===== src/rtl/input_debouncer.sv =====
// Raw-level synchronizer and debouncer feeding edge_detector's a_i.
// Optional GLITCH_COUNT_EN adds a saturating rejected-glitch counter on glitch_cnt_o.
module input_debouncer #(
    parameter int SYNC_STAGES     = 2,
    parameter int DEBOUNCE_CYCLES = 4,
    parameter int CNT_W           = 8
) (
    input  logic       clk,
    input  logic       reset,
    input  logic       raw_i,
    output logic       db_o,
    output logic       changed_o,
`ifdef GLITCH_COUNT_EN
    output logic [7:0] glitch_cnt_o,
`endif
    output logic       busy_o
);

    // state      | meaning
    // IDLE_LOW   | db_o=0, synchronized input agrees
    // WAIT_HIGH  | db_o=0, qualifying a rise
    // IDLE_HIGH  | db_o=1, synchronized input agrees
    // WAIT_LOW   | db_o=1, qualifying a fall
    typedef enum logic [1:0] {
        IDLE_LOW  = 2'd0,
        WAIT_HIGH = 2'd1,
        IDLE_HIGH = 2'd2,
        WAIT_LOW  = 2'd3
    } state_t;

    localparam logic [CNT_W-1:0] CNT_LAST = CNT_W'(DEBOUNCE_CYCLES - 1);

    logic [SYNC_STAGES-1:0] sync_q;
    logic                   s;
    state_t                 state_q, state_d;
    logic [CNT_W-1:0]       cnt_q, cnt_d;
    logic                   db_d, changed_d;

    always_ff @(posedge clk) begin
        if (reset) sync_q <= '0;
        else       sync_q <= {sync_q[SYNC_STAGES-2:0], raw_i};
    end

    assign s = sync_q[SYNC_STAGES-1];

    always_ff @(posedge clk) begin
        if (reset) begin
            state_q   <= IDLE_LOW;
            cnt_q     <= '0;
            db_o      <= 1'b0;
            changed_o <= 1'b0;
        end else begin
            state_q   <= state_d;
            cnt_q     <= cnt_d;
            db_o      <= db_d;
            changed_o <= changed_d;
        end
    end

    always_comb begin
        state_d   = state_q;
        cnt_d     = cnt_q;
        db_d      = db_o;
        changed_d = 1'b0;
        case (state_q)
            IDLE_LOW: begin
                if (s) begin
                    state_d = WAIT_HIGH;
                    cnt_d   = CNT_W'(1);
                end
            end
            WAIT_HIGH: begin
                if (!s) begin
                    state_d = IDLE_LOW;
                    cnt_d   = '0;
                end else if (cnt_q == CNT_LAST) begin
                    state_d   = IDLE_HIGH;
                    db_d      = 1'b1;
                    changed_d = 1'b1;
                    cnt_d     = '0;
                end else begin
                    cnt_d = cnt_q + 1'b1;
                end
            end
            IDLE_HIGH: begin
                if (!s) begin
                    state_d = WAIT_LOW;
                    cnt_d   = CNT_W'(1);
                end
            end
            WAIT_LOW: begin
                if (s) begin
                    state_d = IDLE_HIGH;
                    cnt_d   = '0;
                end else if (cnt_q == CNT_LAST) begin
                    state_d   = IDLE_LOW;
                    db_d      = 1'b0;
                    changed_d = 1'b1;
                    cnt_d     = '0;
                end else begin
                    cnt_d = cnt_q + 1'b1;
                end
            end
            default: begin
                state_d = IDLE_LOW;
                cnt_d   = '0;
            end
        endcase
    end

    assign busy_o = (state_q == WAIT_HIGH) || (state_q == WAIT_LOW);

`ifdef GLITCH_COUNT_EN
    logic       abort;
    logic [7:0] glitch_q;

    // An abort is the synchronized level returning to db_o while qualifying.
    assign abort = ((state_q == WAIT_HIGH) && !s) || ((state_q == WAIT_LOW) && s);

    always_ff @(posedge clk) begin
        if (reset)                          glitch_q <= '0;
        else if (abort && glitch_q != 8'hFF) glitch_q <= glitch_q + 8'd1;
    end

    assign glitch_cnt_o = glitch_q;
`endif

endmodule


===== config.mk =====
export PLATFORM = ihp-sg13g2
export DESIGN_NAME = input_debouncer
export DESIGN_NICKNAME = d
export VERILOG_FILES = /design/src/rtl/input_debouncer.sv
export SDC_FILE = /design/constraint.sdc
export NUM_CORES = 1
export LEC_CHECK = 0
export BUFFER_PORTS_ARGS = -buffer_cell sg13g2_buf_2
export CELL_PAD_IN_SITES_DETAIL_PLACEMENT = 1
export CELL_PAD_IN_SITES_GLOBAL_PLACEMENT = 1
export CORE_AREA = 20 20 88 91
export DETAILED_ROUTE_END_ITERATION = 16
export DIE_AREA = 0 0 108 111
export HOLD_SLACK_MARGIN = 0.1
export PLACE_DENSITY = 0.59
export SYNTH_ARGS = -nofsm -noshare
export SYNTH_HDL_FRONTEND = slang
export SYNTH_SLANG_ARGS = --single-unit

===== constraint.sdc =====
create_clock -name clk -period 1.2 [get_ports clk]
set_clock_uncertainty 0.2 [all_clocks]
set_input_delay 0.06 -clock clk [delete_from_list [all_inputs] [get_ports clk]]
set_output_delay 0.06 -clock clk [all_outputs]
set_load 0.005 [all_outputs]

Yosys cells after proc, flatten, opt, wreduce, memory -nomap -nowiden
Index checks and enable logic that the tools add are counted.
{"block": "op_classes", "addsub": 1, "n_reduce_logical": 6, "n_mux": 22, "n_eq_ne": 12}
{"operator": "8-bit 2-to-1 mux", "n": 5}
{"operator": "8-bit case mux with 4 select lines", "n": 1}
{"operator": "2-bit 2-to-1 mux", "n": 6}
{"operator": "2-bit != test, second input constant", "n": 6}
{"operator": "8-bit by 1-bit adder with 8-bit output, second input constant", "n": 1}
{"operator": "8-bit by 2-bit == test with 1-bit output, second input constant", "n": 1}
{"operator": "2-bit case mux with 4 select lines", "n": 1}
{"operator": "1-bit 2-to-1 mux", "n": 7}
{"operator": "3-bit != test, second input constant", "n": 2}
{"operator": "5-bit AND reduction", "n": 1}
{"operator": "2-bit == test, second input constant", "n": 2}
{"operator": "1-bit case mux with 2 select lines", "n": 2}
{"operator": "4-bit AND reduction", "n": 1}
{"operator": "2-bit by 1-bit == test with 1-bit output, second input constant", "n": 1}
{"operator": "2-bit zero test", "n": 1}
{"operator": "2-bit AND reduction", "n": 1}
{"operator": "2-bit nonzero test", "n": 1}
{"operator": "1-bit logical OR", "n": 1}
{"block": "word_totals", "inputBits": 3, "elab_cells": 46, "regBits": 14}

Depth between registers and ports, before layout
Gate-level depths: netlist of run 1.
{"block": "logic_depth", "ltp_word": 4, "ltp_mapped": 5, "depth_no_buf": 4}

Worst setup path after synthesis of run 1
Ideal clock, no wire load.
{"block": "synth_path", "path_kind": "register to register", "start": "register cnt_q[4]", "end": "register db_o", "slack_ns": -0.003, "t_arrival_ns": 0.879, "stages_incl_launch_ff": 5, "n_path_buf": 0, "setup_ns": 0.124, "path_cell_list": "dfrbpq_1 > or4_1 > nor4_2 > mux2_1 > a21oi_2"}
{"block": "synth_between", "elab_chain_len": 3, "word_cells_on_any_way": 4}
{"element": "from (decl)", "line_no": "36", "source": "logic [CNT_W-1:0] cnt_q, cnt_d;"}
{"element": "from (signal assigned)", "line_no": "54", "source": "cnt_q <= cnt_d;"}
{"element": "8-bit by 2-bit == test with 1-bit output (*)", "line_no": "76, 95"}
{"element": "2-bit != test (no source line)"}
{"element": "5-bit AND reduction (no source line) (*)"}
{"element": "to (signal assigned)", "line_no": "50", "source": "db_o <= 1'b0;"}
{"element": "to (signal assigned)", "line_no": "55", "source": "db_o <= db_d;"}
{"element": "to (decl)", "line_no": "11", "source": "output logic db_o,"}
Mark *: on every way between the ends. The rest lies on a longest branch, timed or not.
A chain may end at the register's enable or synchronous reset.

Final worst setup path of run 1
{"block": "layout_path", "start": "register cnt_q[1]", "end": "register cnt_q[7]"}
{"block": "layout_between", "elab_chain_len": 4, "word_cells_on_any_way": 6}
{"element": "8-bit by 1-bit adder with 8-bit output / 8-bit by 2-bit == test with 1-bit output (equally long branches)"}
{"element": "8-bit 2-to-1 mux (*)", "line_no": "76, 95"}
{"element": "8-bit 2-to-1 mux, on equally long branches", "line_no": "92, 73"}
{"element": "8-bit case mux with 4 select lines (*)", "line_no": "65", "source": "case (state_q)"}
Marks and branches as above.

==> out/metrics.yaml, run 1 <==
htreeDepth: 1
hold_violations: 0
maxSlewHeadroom_pct: 92.84
synth_top_flop_cell: "dfrbpq_1"
clkPwrFrac_pct: 17.7
path_common_cell: "and4_2"
placement.cell_area_mm2: 0.001537
hp-class: "register to register"
first_pass_iters: 2
combPwrFrac_pct: 6.0
cts_tree: "done"
synth_top_cell_area_share_pct: 51.85
power_frac_seq_pct: 76.2
tns_ns: 0
fin_area_mm2: 0.001729
ff2ff_path_depth: 4
hold_start: "db_o"
worst-endpoint-required_ns: 1.08
fmaxAchievable_mhz: 857.1
internal_power_w: 0.0007096
worst_pin_slew_ns: 0.1796
whs_endpoint: "db_o"
io_pins: 6
grt_pass1_vias: 619
numCtsBuffers: 3
yosys_warnings: 1
gp_congestion: 0.4827
wirelength_metal2_mm: 1.465
n_tap_cell: 0
synthTopCellsByArea: "dfrbpq_1 52%, o21ai_1 5.5%, a21o_1 4.8%"
power.total_w: 0.0008355
slowest_stage: "dfrbpq_1"
gr-total-overflow: 0
wl_per_cell_um: 20.97
slowest_delay_ns: 0.24
core_mm2: 0.004605
ant_nets: 0
vias: 590
leakagePower_nw: 176.1
worstReg2RegEnd: "cnt_q[7]"
multiInputGateArea_um2: 618.7
worstPathCellList: "and4_2 -> and4_2 -> o21ai_1 -> a21o_1"
drive_gt1_share_pct: 21.93
hold_depth: 2
power.net_switching_w: 0.0001257
metal3WireLength_um: 925
rows: 18
grt_max_degree: 9
dieArea_mm2: 0.01199
wl_mm: 2.391
track_usage_pct: 3.026
rsz0062_at_grt: "yes"
min_period_ns: 1.167
cellPowerDensity_mw_per_mm2: 483.2
synth_cell_type_count: 27
routed_via_density: 5.175
clk_pin_slew_worst_paths_ns: 0.08
grt_antenna_before_repair: 0
io_buffer_count: 5
syn-instance-count: 76
grt_pass1_wl_mm: 3.931
cap_violations: 0
hpwl_mm: 1.796
cts_root_buffer: "buf_2"
worstSetupStartpoint: "cnt_q[1]"
reg2reg_slack_ns: 0.03
fillCellCount: 337
diodes: 0
die_y_um: 111
drc_errors: 0
fanout_violations: 0
critPathLaunchType: "register"
slew_viol_final: 0
crit_path_max_fanout: 6
worst-setup-path-type: "register to register"
insertion_delay_ns: 0.18
cts_buffer_depth: 2
postSynthAreaPerCell_um2: 17.40
regArea_um2: 693.1
cts.sinks: 14
ys_ff_latch: 14
metal4WireLength_um: 0
start_util_pct: 28.72
place_inst: 105
fin_nets: 119
final_util_pct: 37.55
crit_arrival_ns: 1.04
ys_top_cells_by_count: "14 x dfrbpq_1, 8 x o21ai_1, 6 x inv_1"
final_cells: 114
routed.top_layer: "Metal3"
seq_area_frac_synth_pct: 51.85
initialDrtViolationCount: 30
area_growth_pct: 30.73
setup_viol_count_final: 0
syn_area_mm2: 0.001323
rr_startpoint: "cnt_q[1]"
end_kind: "register"
outcome: "completed"
peakVddDrop_mv: 2.882
die_w_um: 108
switching_share_pct: 15.05
min_period_over_period_pct: 97.22
yosysTopAreaCell: "dfrbpq_1"
yosysMostFrequentCell: "dfrbpq_1"
[cells in the final DEF (no fill, tap or decap)]
master,count
nor3_2,1
nor2_1,1
and3_1,1
nand3_1,3
a21o_1,5
buf_2,10
mux2_1,1
a21oi_1,2
or4_1,1
nand3b_1,2
inv_1,6
xor2_1,2
and4_2,2
buf_1,11
nand2_1,3
or3_1,1
and2_1,2
dfrbpq_1,10
dlygate4sd3_1,6
a21oi_2,2
nor2b_1,2
nand2b_1,3
tiehi,14
nand2_2,1
nor3_1,3
o21ai_1,8
buf_4,1
dfrbpq_2,4
xnor2_1,2
nor4_2,4
[layout make-up]
type | count | area share [%]
multi-input combinational | 52 | 35.78
timing repair buffer | 25 | 14.80
sequential | 14 | 40.08
clock buffer | 3 | 1.574
inverter | 6 | 1.889
tie | 14 | 5.876
[power groups by stage]
stage          Clock (W)  Sequential (W)  Combinational, W
2_1_floorplan          0        0.000652         0.0000241
3_3_place_gp           0        0.000651         0.0000365
3_5_place_dp           0        0.000651         0.0000376
4_1_cts         0.000156        0.000635         0.0000493
5_1_grt         0.000174        0.000634         0.0000569
6_report        0.000148        0.000637         0.0000504
[per-layer routing]
metal   up-vias  track usage, %
Metal5        -               0
Metal2      250           8.388
Metal3        0           4.334
Metal4        0               0
Metal1      340               -
[cells by family after synthesis]
| logic type | share of synthesized area, % |
|---|---|
| and+or+nand+nor | 23.73 |
| AOI/OAI and AO/OA | 13.44 |
| muxes | 1.372 |
| buffers and inverters | 4.664 |
| other | 0.5487 |
| xor gates and xnor gates | 4.390 |
| DFF | 51.85 |
[worst max-delay path by stage]
stage | slack, ns | to | depth (start not counted)
after floorplan | 0.03 | db_o | 4
after global placement | 0.03 | cnt_q[7] | 4
after CTS | 0.0003 | cnt_q[7] | 4
after detailed placement | 0.01 | cnt_q[7] | 4
after global routing | -0.04 | cnt_q[7] | 5
final | 0.03 | cnt_q[7] | 4
[metrics by stage]
step	setup slack (ns)	hold WS, ns
finish	0.03334	0.1550
global route	-0.03927	0.1748
CTS	0.0002715	0.1654
detailed placement	0.01482	0.01651
global placement	0.02903	0.01543
floorplan	0.02647	-0.04987
[critical path, delay by kind of cell, from the launching register on]
kind,cells,cell delay (ns)
AOI/OAI and AO/OA,2,0.18
and+or+nand+nor,2,0.44
DFF,1,0.24
[state kept, by name, summed over array words and instances (netlist names)]
| name | count |
|---|---|
| db_o | 1 |
| changed_o | 1 |
| state_q | 2 |
| cnt_q | 8 |
| sync_q | 2 |
[repair_timing]
item,4_1_cts,5_1_grt
hold buffers,6,0
endpoints found under the hold margin,9,0
setup endpoints to repair,0,8
setup buffers,0,0
resized for setup,0,14
(Power assumes the default switching activity.)
==> inputs of run 2 (changes only) <==
--- a/config.mk
+++ b/config.mk
@@ -8,11 +8,11 @@
 export BUFFER_PORTS_ARGS = -buffer_cell sg13g2_buf_2
 export CELL_PAD_IN_SITES_DETAIL_PLACEMENT = 1
 export CELL_PAD_IN_SITES_GLOBAL_PLACEMENT = 1
-export CORE_AREA = 20 20 88 91
+export CORE_AREA = 20 20 83 86
 export DETAILED_ROUTE_END_ITERATION = 16
-export DIE_AREA = 0 0 108 111
+export DIE_AREA = 0 0 103 106
 export HOLD_SLACK_MARGIN = 0.1
-export PLACE_DENSITY = 0.59
+export PLACE_DENSITY = 0.66
 export SYNTH_ARGS = -nofsm -noshare
 export SYNTH_HDL_FRONTEND = slang
 export SYNTH_SLANG_ARGS = --single-unit
==> run 2 against run 1 <==
Compared with the run above:
- combinational power shrank 1%
- final cell count is 5.3% higher
- first-iteration DRC count is 37% lower
- sequential cell count stayed put
- clock power is essentially flat
- largest cell class unchanged
- core utilization rose by 9.2 points
- non-clock buffer count rose by 6
- sequential share of layout area fell by 0.78 points
==> out/metrics.yaml, run 2 (synthesis gave the netlist of run 1 again) <==
outcome: "completed"
start_util_pct: 35.05  # +6.3 points
first_pass_iters: 3  # +1
wl_per_cell_um: 21.43  # +2.2%
leakagePower_nw: 120.8  # -31%
hp-class: "register to register"
cellPowerDensity_mw_per_mm2: 472.5  # -2.2%
place_ws_ns: -0.02039  # -0.03522 ns
slew_viol_final: 0  # unchanged
top_register: "cnt_q"
placement.cell_area_mm2: 0.001544  # +0.47%
layout_commonest_cell: "buf_1"
multiInputGateArea_um2: 618.7  # unchanged
grt_pass1_wl_mm: 4.010  # +2.0%
numCtsBuffers: 3  # unchanged
cts_buffer_depth: 2  # unchanged
gp_congestion: 0.4881  # +1.1%
slowest_delay_ns: 0.23  # about the same
track_usage_pct: 3.487  # +0.46 points
wl_mm: 2.572  # +7.6%
worst-endpoint-required_ns: 1.07  # about the same
insertion_delay_ns: 0.18  # about the same
vias: 624  # +5.8%
diodes: 0  # unchanged
end_kind: "register"
min_period_ns: 1.196  # +0.02983 ns
setup_viol_count_final: 0  # unchanged
fin_nets: 125  # +5.0%
die_w_um: 103  # -4.6%
final_util_pct: 46.73  # +9.2 points
worstPathCellList: "or4_1 -> nor4_2 -> buf_2 -> nand2b_1 -> a21oi_2"
rsz0062_at_grt: "yes"
peakVddDrop_mv: 3.469  # +20%
hpwl_mm: 1.752  # -2.5%
fmaxAchievable_mhz: 835.8  # -2.5%
core_mm2: 0.003774  # -18%
drc_errors: 0  # unchanged
final.setup.worst_slack_ns: 0.003508  # -0.02983 ns
ant_nets: 0  # unchanged
routed_via_density: 5.200  # +0.47%
hold_ws_ns: 0.1429  # -0.01209 ns
grt_pass1_vias: 688  # +11%
die_y_um: 106  # -4.5%
cts_tree: "done"
crit_path_max_fanout: 4  # -2
regArea_um2: 693.1  # unchanged
fillCellCount: 271  # -20%
min_period_over_period_pct: 99.71  # +2.5 points
tns_ns: 0  # unchanged
largest_reg_flops: 8  # unchanged
grt_max_degree: 9  # unchanged
io_buffer_count: 5  # unchanged
rows: 16  # -2
clk_pin_slew_worst_paths_ns: 0.08  # about the same
grt_antenna_before_repair: 0  # unchanged
area_growth_pct: 33.33
fanout_violations: 0  # unchanged
critPathLaunchType: "register"
cap_violations: 0  # unchanged
maxSlewHeadroom_pct: 92.05  # -0.79 points
hold_violations: 0  # unchanged
io_pins: 6  # unchanged
worst_pin_slew_ns: 0.1994  # +0.01980 ns
layout_common_cells: "18 x buf_1, 14 x tiehi, 10 x dfrbpq_1, 10 x buf_2, 8 x o21ai_1"
drive_gt1_share_pct: 20.83  # -1.1 points
gr-total-overflow: 0  # unchanged
htreeDepth: 1  # unchanged
cts.sinks: 14  # unchanged
initialDrtViolationCount: 19  # -37%
worst-setup-path-type: "register to register"
dieArea_mm2: 0.01092  # -8.9%
crit_arrival_ns: 1.07  # +0.03 ns
cts_root_buffer: "buf_2"
slowest_stage: "or4_1"
n_tap_cell: 0  # unchanged
fin_area_mm2: 0.001764  # +2.0%
reg.largest.list: "cnt_q (8), state_q (2), sync_q (2)"
## run 2: area by class of cell
| cell class | instances | share of cell area, % |
|---|---|---|
| Multi-Input combinational cell | 52 | 35.08 |
| Tie cell | 14 | 5.761 |
| Timing Repair Buffer | 31 | 16.46 |
| Clock buffer | 3 | 1.543 |
| Sequential cell | 14 | 39.30 |
| Inverter | 6 | 1.852 |
## run 2: path summary, 6_finish.rpt
path	from	to	slack [ns]	cells after the start
worst max-delay path	cnt_q[5]	state_q[1]	0.004	5
worst min-delay path	db_o	db_o	0.14	2
worst min register to register	db_o	db_o	0.14	2
worst max register to register	cnt_q[5]	state_q[1]	0.004	5
## run 2: report_power, final
part           internal [W]   total, W  switching (W)
clock network     0.0000506   0.000147      0.0000958
registers          0.000634   0.000637     0.00000323
logic             0.0000243  0.0000497      0.0000254
total              0.000709   0.000833       0.000124
## run 2: worst max-delay path, delay by kind of cell, from the launching register on
family | cells | cell delay [ns]
AND/OR/NAND/NOR | 3 | 0.49
flip-flops | 1 | 0.20
buffers and inverters | 1 | 0.14
AO/OA/AOI/OAI | 1 | 0.06
## run 2: through the flow
stage | instances | power (W)
floorplan | 89 | 0.0006761
global placement | 106 | 0.0006877
detailed placement | 106 | 0.0006881
CTS | 114 | 0.0008384
global route | 120 | 0.0008656
finish | 120 | 0.0008332
## run 2: layer usage
| metal | part of all wire (%) | GRT usage, % | vias up | wire, µm |
|---|---|---|---|---|
| Metal1 | - | - | 351 | - |
| Metal2 | 57 | 9.471 | 268 | 1469 |
| Metal3 | 41 | 5.135 | 5 | 1046 |
| Metal4 | 2.1 | 0 | 0 | 55 |
| Metal5 | 0 | 0 | - | 0 |
## run 2: what timing repair did
action                     4_1_cts  5_1_grt
pin swaps                        1        7
gates resized for setup          3       11
setup endpoints to repair        2        8
setup buffers                    0        6
hold buffers                     5        0
hold endpoints to repair        10        0
==> inputs of run 3 (changes only) <==
--- a/config.mk
+++ b/config.mk
@@ -11,8 +11,9 @@
 export CORE_AREA = 20 20 83 86
 export DETAILED_ROUTE_END_ITERATION = 16
 export DIE_AREA = 0 0 103 106
+export GPL_TIMING_DRIVEN = 0
 export HOLD_SLACK_MARGIN = 0.1
-export PLACE_DENSITY = 0.66
+export PLACE_DENSITY = 0.64
 export SYNTH_ARGS = -nofsm -noshare
 export SYNTH_HDL_FRONTEND = slang
 export SYNTH_SLANG_ARGS = --single-unit
==> constraint.sdc (replaced) <==
create_clock -name clk -period 1.23 [get_ports clk]
set_clock_uncertainty 0.2 [all_clocks]
set_input_delay 0.0615 -clock clk [delete_from_list [all_inputs] [get_ports clk]]
set_output_delay 0.0615 -clock clk [all_outputs]
set_load 0.005 [all_outputs]
==> run 3 against run 2 <==
Compared with the run above:
- via count down 1.1%
- wire length down 6.5%
- highest routed layer unchanged
- clock power down 3%
- combinational power down 4.6%
- the flow now finishes with violations (negative setup slack)
- sequential cell count unchanged
- largest power group unchanged
- global-route usage down 0.19 points
- final cell count down 5.0%
- critical path type unchanged
- hold slack worse by 0.012 ns
- sequential power down 2%
- critical path depth down 1
==> out/metrics.yaml, run 3 (synthesis gave the netlist of run 1 again) <==
outcome: "finished, violations left"
violations: "negative setup slack"
cp_num_cells: 4  # -1
cts_tree: "done"
hp-class: "input pin to register"
slowest_stage: "or4_1"
drive_gt1_share_pct: 21.93  # +1.1 points
track_usage_pct: 3.294  # -0.19 points
hold_depth: 4  # +2
critPathLaunchType: "register"
htreeDepth: 1  # unchanged
worst-endpoint-required_ns: 1.08  # about the same
slew_viol_final: 0  # unchanged
place_inst: 95  # -10%
use_metal4_pct: 0  # unchanged
worstReg2RegEnd: "db_o"
worst-setup-path-type: "register to register"
largest_reg_flops: 8  # unchanged
drc_errors: 0  # unchanged
layout_common_cells: "14 x tiehi, 12 x buf_1, 8 x o21ai_1, 8 x buf_2, 8 x dfrbpq_2"
crit_family: "simple AND/OR/NAND/NOR gates"
core_mm2: 0.003774  # unchanged
wl_mm: 2.406  # -6.5%
n_tap_cell: 0  # unchanged
cts_root_buffer: "buf_2"
hold_start: "reset"
min_period_over_period_pct: 100.4  # +0.71 points
ff2ff_path_depth: 4  # -1
first_pass_iters: 4  # +1
reg2reg_slack_ns: -0.005  # about the same
final_cells: 114  # -5.0%
die_w_um: 103  # unchanged
fillCellCount: 277  # +2.2%
grt_pass1_vias: 648  # -5.8%
vias: 617  # -1.1%
area_growth_pct: 30.73
cellPowerDensity_mw_per_mm2: 470.7  # -0.37%
end_kind: "register"
cts_buffer_depth: 2  # unchanged
dieArea_mm2: 0.01092  # unchanged
top_register: "cnt_q"
fanout_violations: 0  # unchanged
crit_path_max_fanout: 3  # -1
gr-total-overflow: 0  # unchanged
setup_viol_count_final: 1  # +1
rsz0062_at_grt: "yes"
die_y_um: 106  # unchanged
final.setup.worst_slack_ns: -0.005103  # -0.008611 ns
layout_commonest_cell: "tiehi"
hold_violations: 0  # unchanged
gp_congestion: 0.4729  # -3.1%
ant_nets: 0  # unchanged
grt_antenna_before_repair: 0  # unchanged
clk_pin_slew_worst_paths_ns: 0.08  # about the same
worstPathCellList: "or4_1 -> nor4_2 -> mux2_1 -> a21oi_2"
leakagePower_nw: 122.7  # +1.6%
fin_nets: 119  # -4.8%
insertion_delay_ns: 0.18  # about the same
grt_max_degree: 9  # unchanged
maxSlewHeadroom_pct: 92.41  # +0.36 points
crit_arrival_ns: 1.09  # +0.02 ns
cap_violations: 0  # unchanged
initialDrtViolationCount: 4  # -15
grt_use_metal3_pct: 4.872  # -0.26 points
io_buffer_count: 4  # -1
io_pins: 6  # unchanged
start_util_pct: 35.05  # unchanged
routed_via_density: 5.412  # +4.1%
rows: 16  # unchanged
grt_pass1_wl_mm: 3.895  # -2.9%
wl_per_cell_um: 21.11  # -1.5%
worst-path-buf-inv: 0  # -1
hpwl_mm: 1.544  # -12%
slowest_delay_ns: 0.22  # about the same
hold_ws_ns: 0.1304  # -0.01247 ns
min_period_ns: 1.235  # +0.03861 ns
rr_startpoint: "cnt_q[6]"
peakVddDrop_mv: 1.809  # -48%
numCtsBuffers: 3  # unchanged
use_metal2_pct: 8.920  # -0.55 points
diodes: 0  # unchanged
whs_endpoint: "cnt_q[3]"
worst_pin_slew_ns: 0.1903  # -0.009073 ns
cts.sinks: 14  # unchanged
top_usage_layer: "Metal2"
reg.largest.list: "cnt_q (8), state_q (2), sync_q (2)"
fmaxAchievable_mhz: 809.6  # -3.1%
==> run 3: changes by cell type in the layout (fill, tap and decap cells not counted), sizes merged <==
cell and delta:
buf -7, dlygate4sd3 +1
==> run 3: worst max-delay path by stage <==
stage | startpoint | slack [ns] | endpoint
floorplan | cnt_q[4] | 0.03 | db_o
global placement | cnt_q[4] | -0.1 | db_o
detailed placement | sync_q[1] | -0.19 | cnt_q[4]
CTS | cnt_q[6] | 0.002 | db_o
global route | cnt_q[6] | -0.07 | db_o
finish | cnt_q[6] | -0.005 | db_o
==> run 3: metal layers <==
metal | vias up | wire [µm]
Metal5 | - | 0
Metal4 | 0 | 29
Metal3 | 8 | 1010
Metal2 | 271 | 1366
Metal1 | 338 | -
==> run 3: timing repair <==
action | CTS | global route
setup endpoints to repair | 9 | 7
setup buffers | 8 | 3
pin swaps | 2 | 2
hold endpoints to repair | 7 | 0
hold buffers | 6 | 0
resized for setup | 11 | 4
==> run 3: where the power goes <==
part | total (W) | internal [W] | switching [W]
Sequential | 0.000624 | 0.000619 | 0.00000479
Combinational | 0.0000474 | 0.0000241 | 0.0000232
Clock | 0.000142 | 0.0000494 | 0.0000930
==> run 3: worst register-to-register path: cells and delay by family, from the launching register on <==
family,cells,stage delay [ns]
and+or+nand+nor,2,0.39
DFF,1,0.21
AOI/OAI and AO/OA,1,0.09
muxes,1,0.22
==> run 3: area by class of cell <==
type / instances / area (µm²) / area share (%)
Tie cell: 14 / 101.6 / 5.876
Inverter: 6 / 32.66 / 1.889
Multi-Input combinational cell: 52 / 598.8 / 34.63
Sequential cell: 14 / 700.4 / 40.50
Timing Repair Buffer: 23 / 246.8 / 14.27
Buffer: 2 / 21.77 / 1.259
Clock buffer: 3 / 27.22 / 1.574
==> run 3: through the flow <==
step | utilization [%] | setup TNS (ns) | worst slack (ns) | instance area, µm² | total power [W]
finish | 45.82 | -0.005103 | -0.005103 | 1729 | 0.0008139
floorplan | - | 0 | 0.02676 | 1417 | 0.0006596
CTS | 44.81 | 0 | 0.002173 | 1691 | 0.0008211
detailed placement | 38.89 | -0.9303 | -0.1917 | 1468 | 0.0006703
global route | 45.82 | -0.1484 | -0.07352 | 1729 | 0.0008410
global placement | 38.51 | -0.2236 | -0.09887 | 1453 | 0.0006681
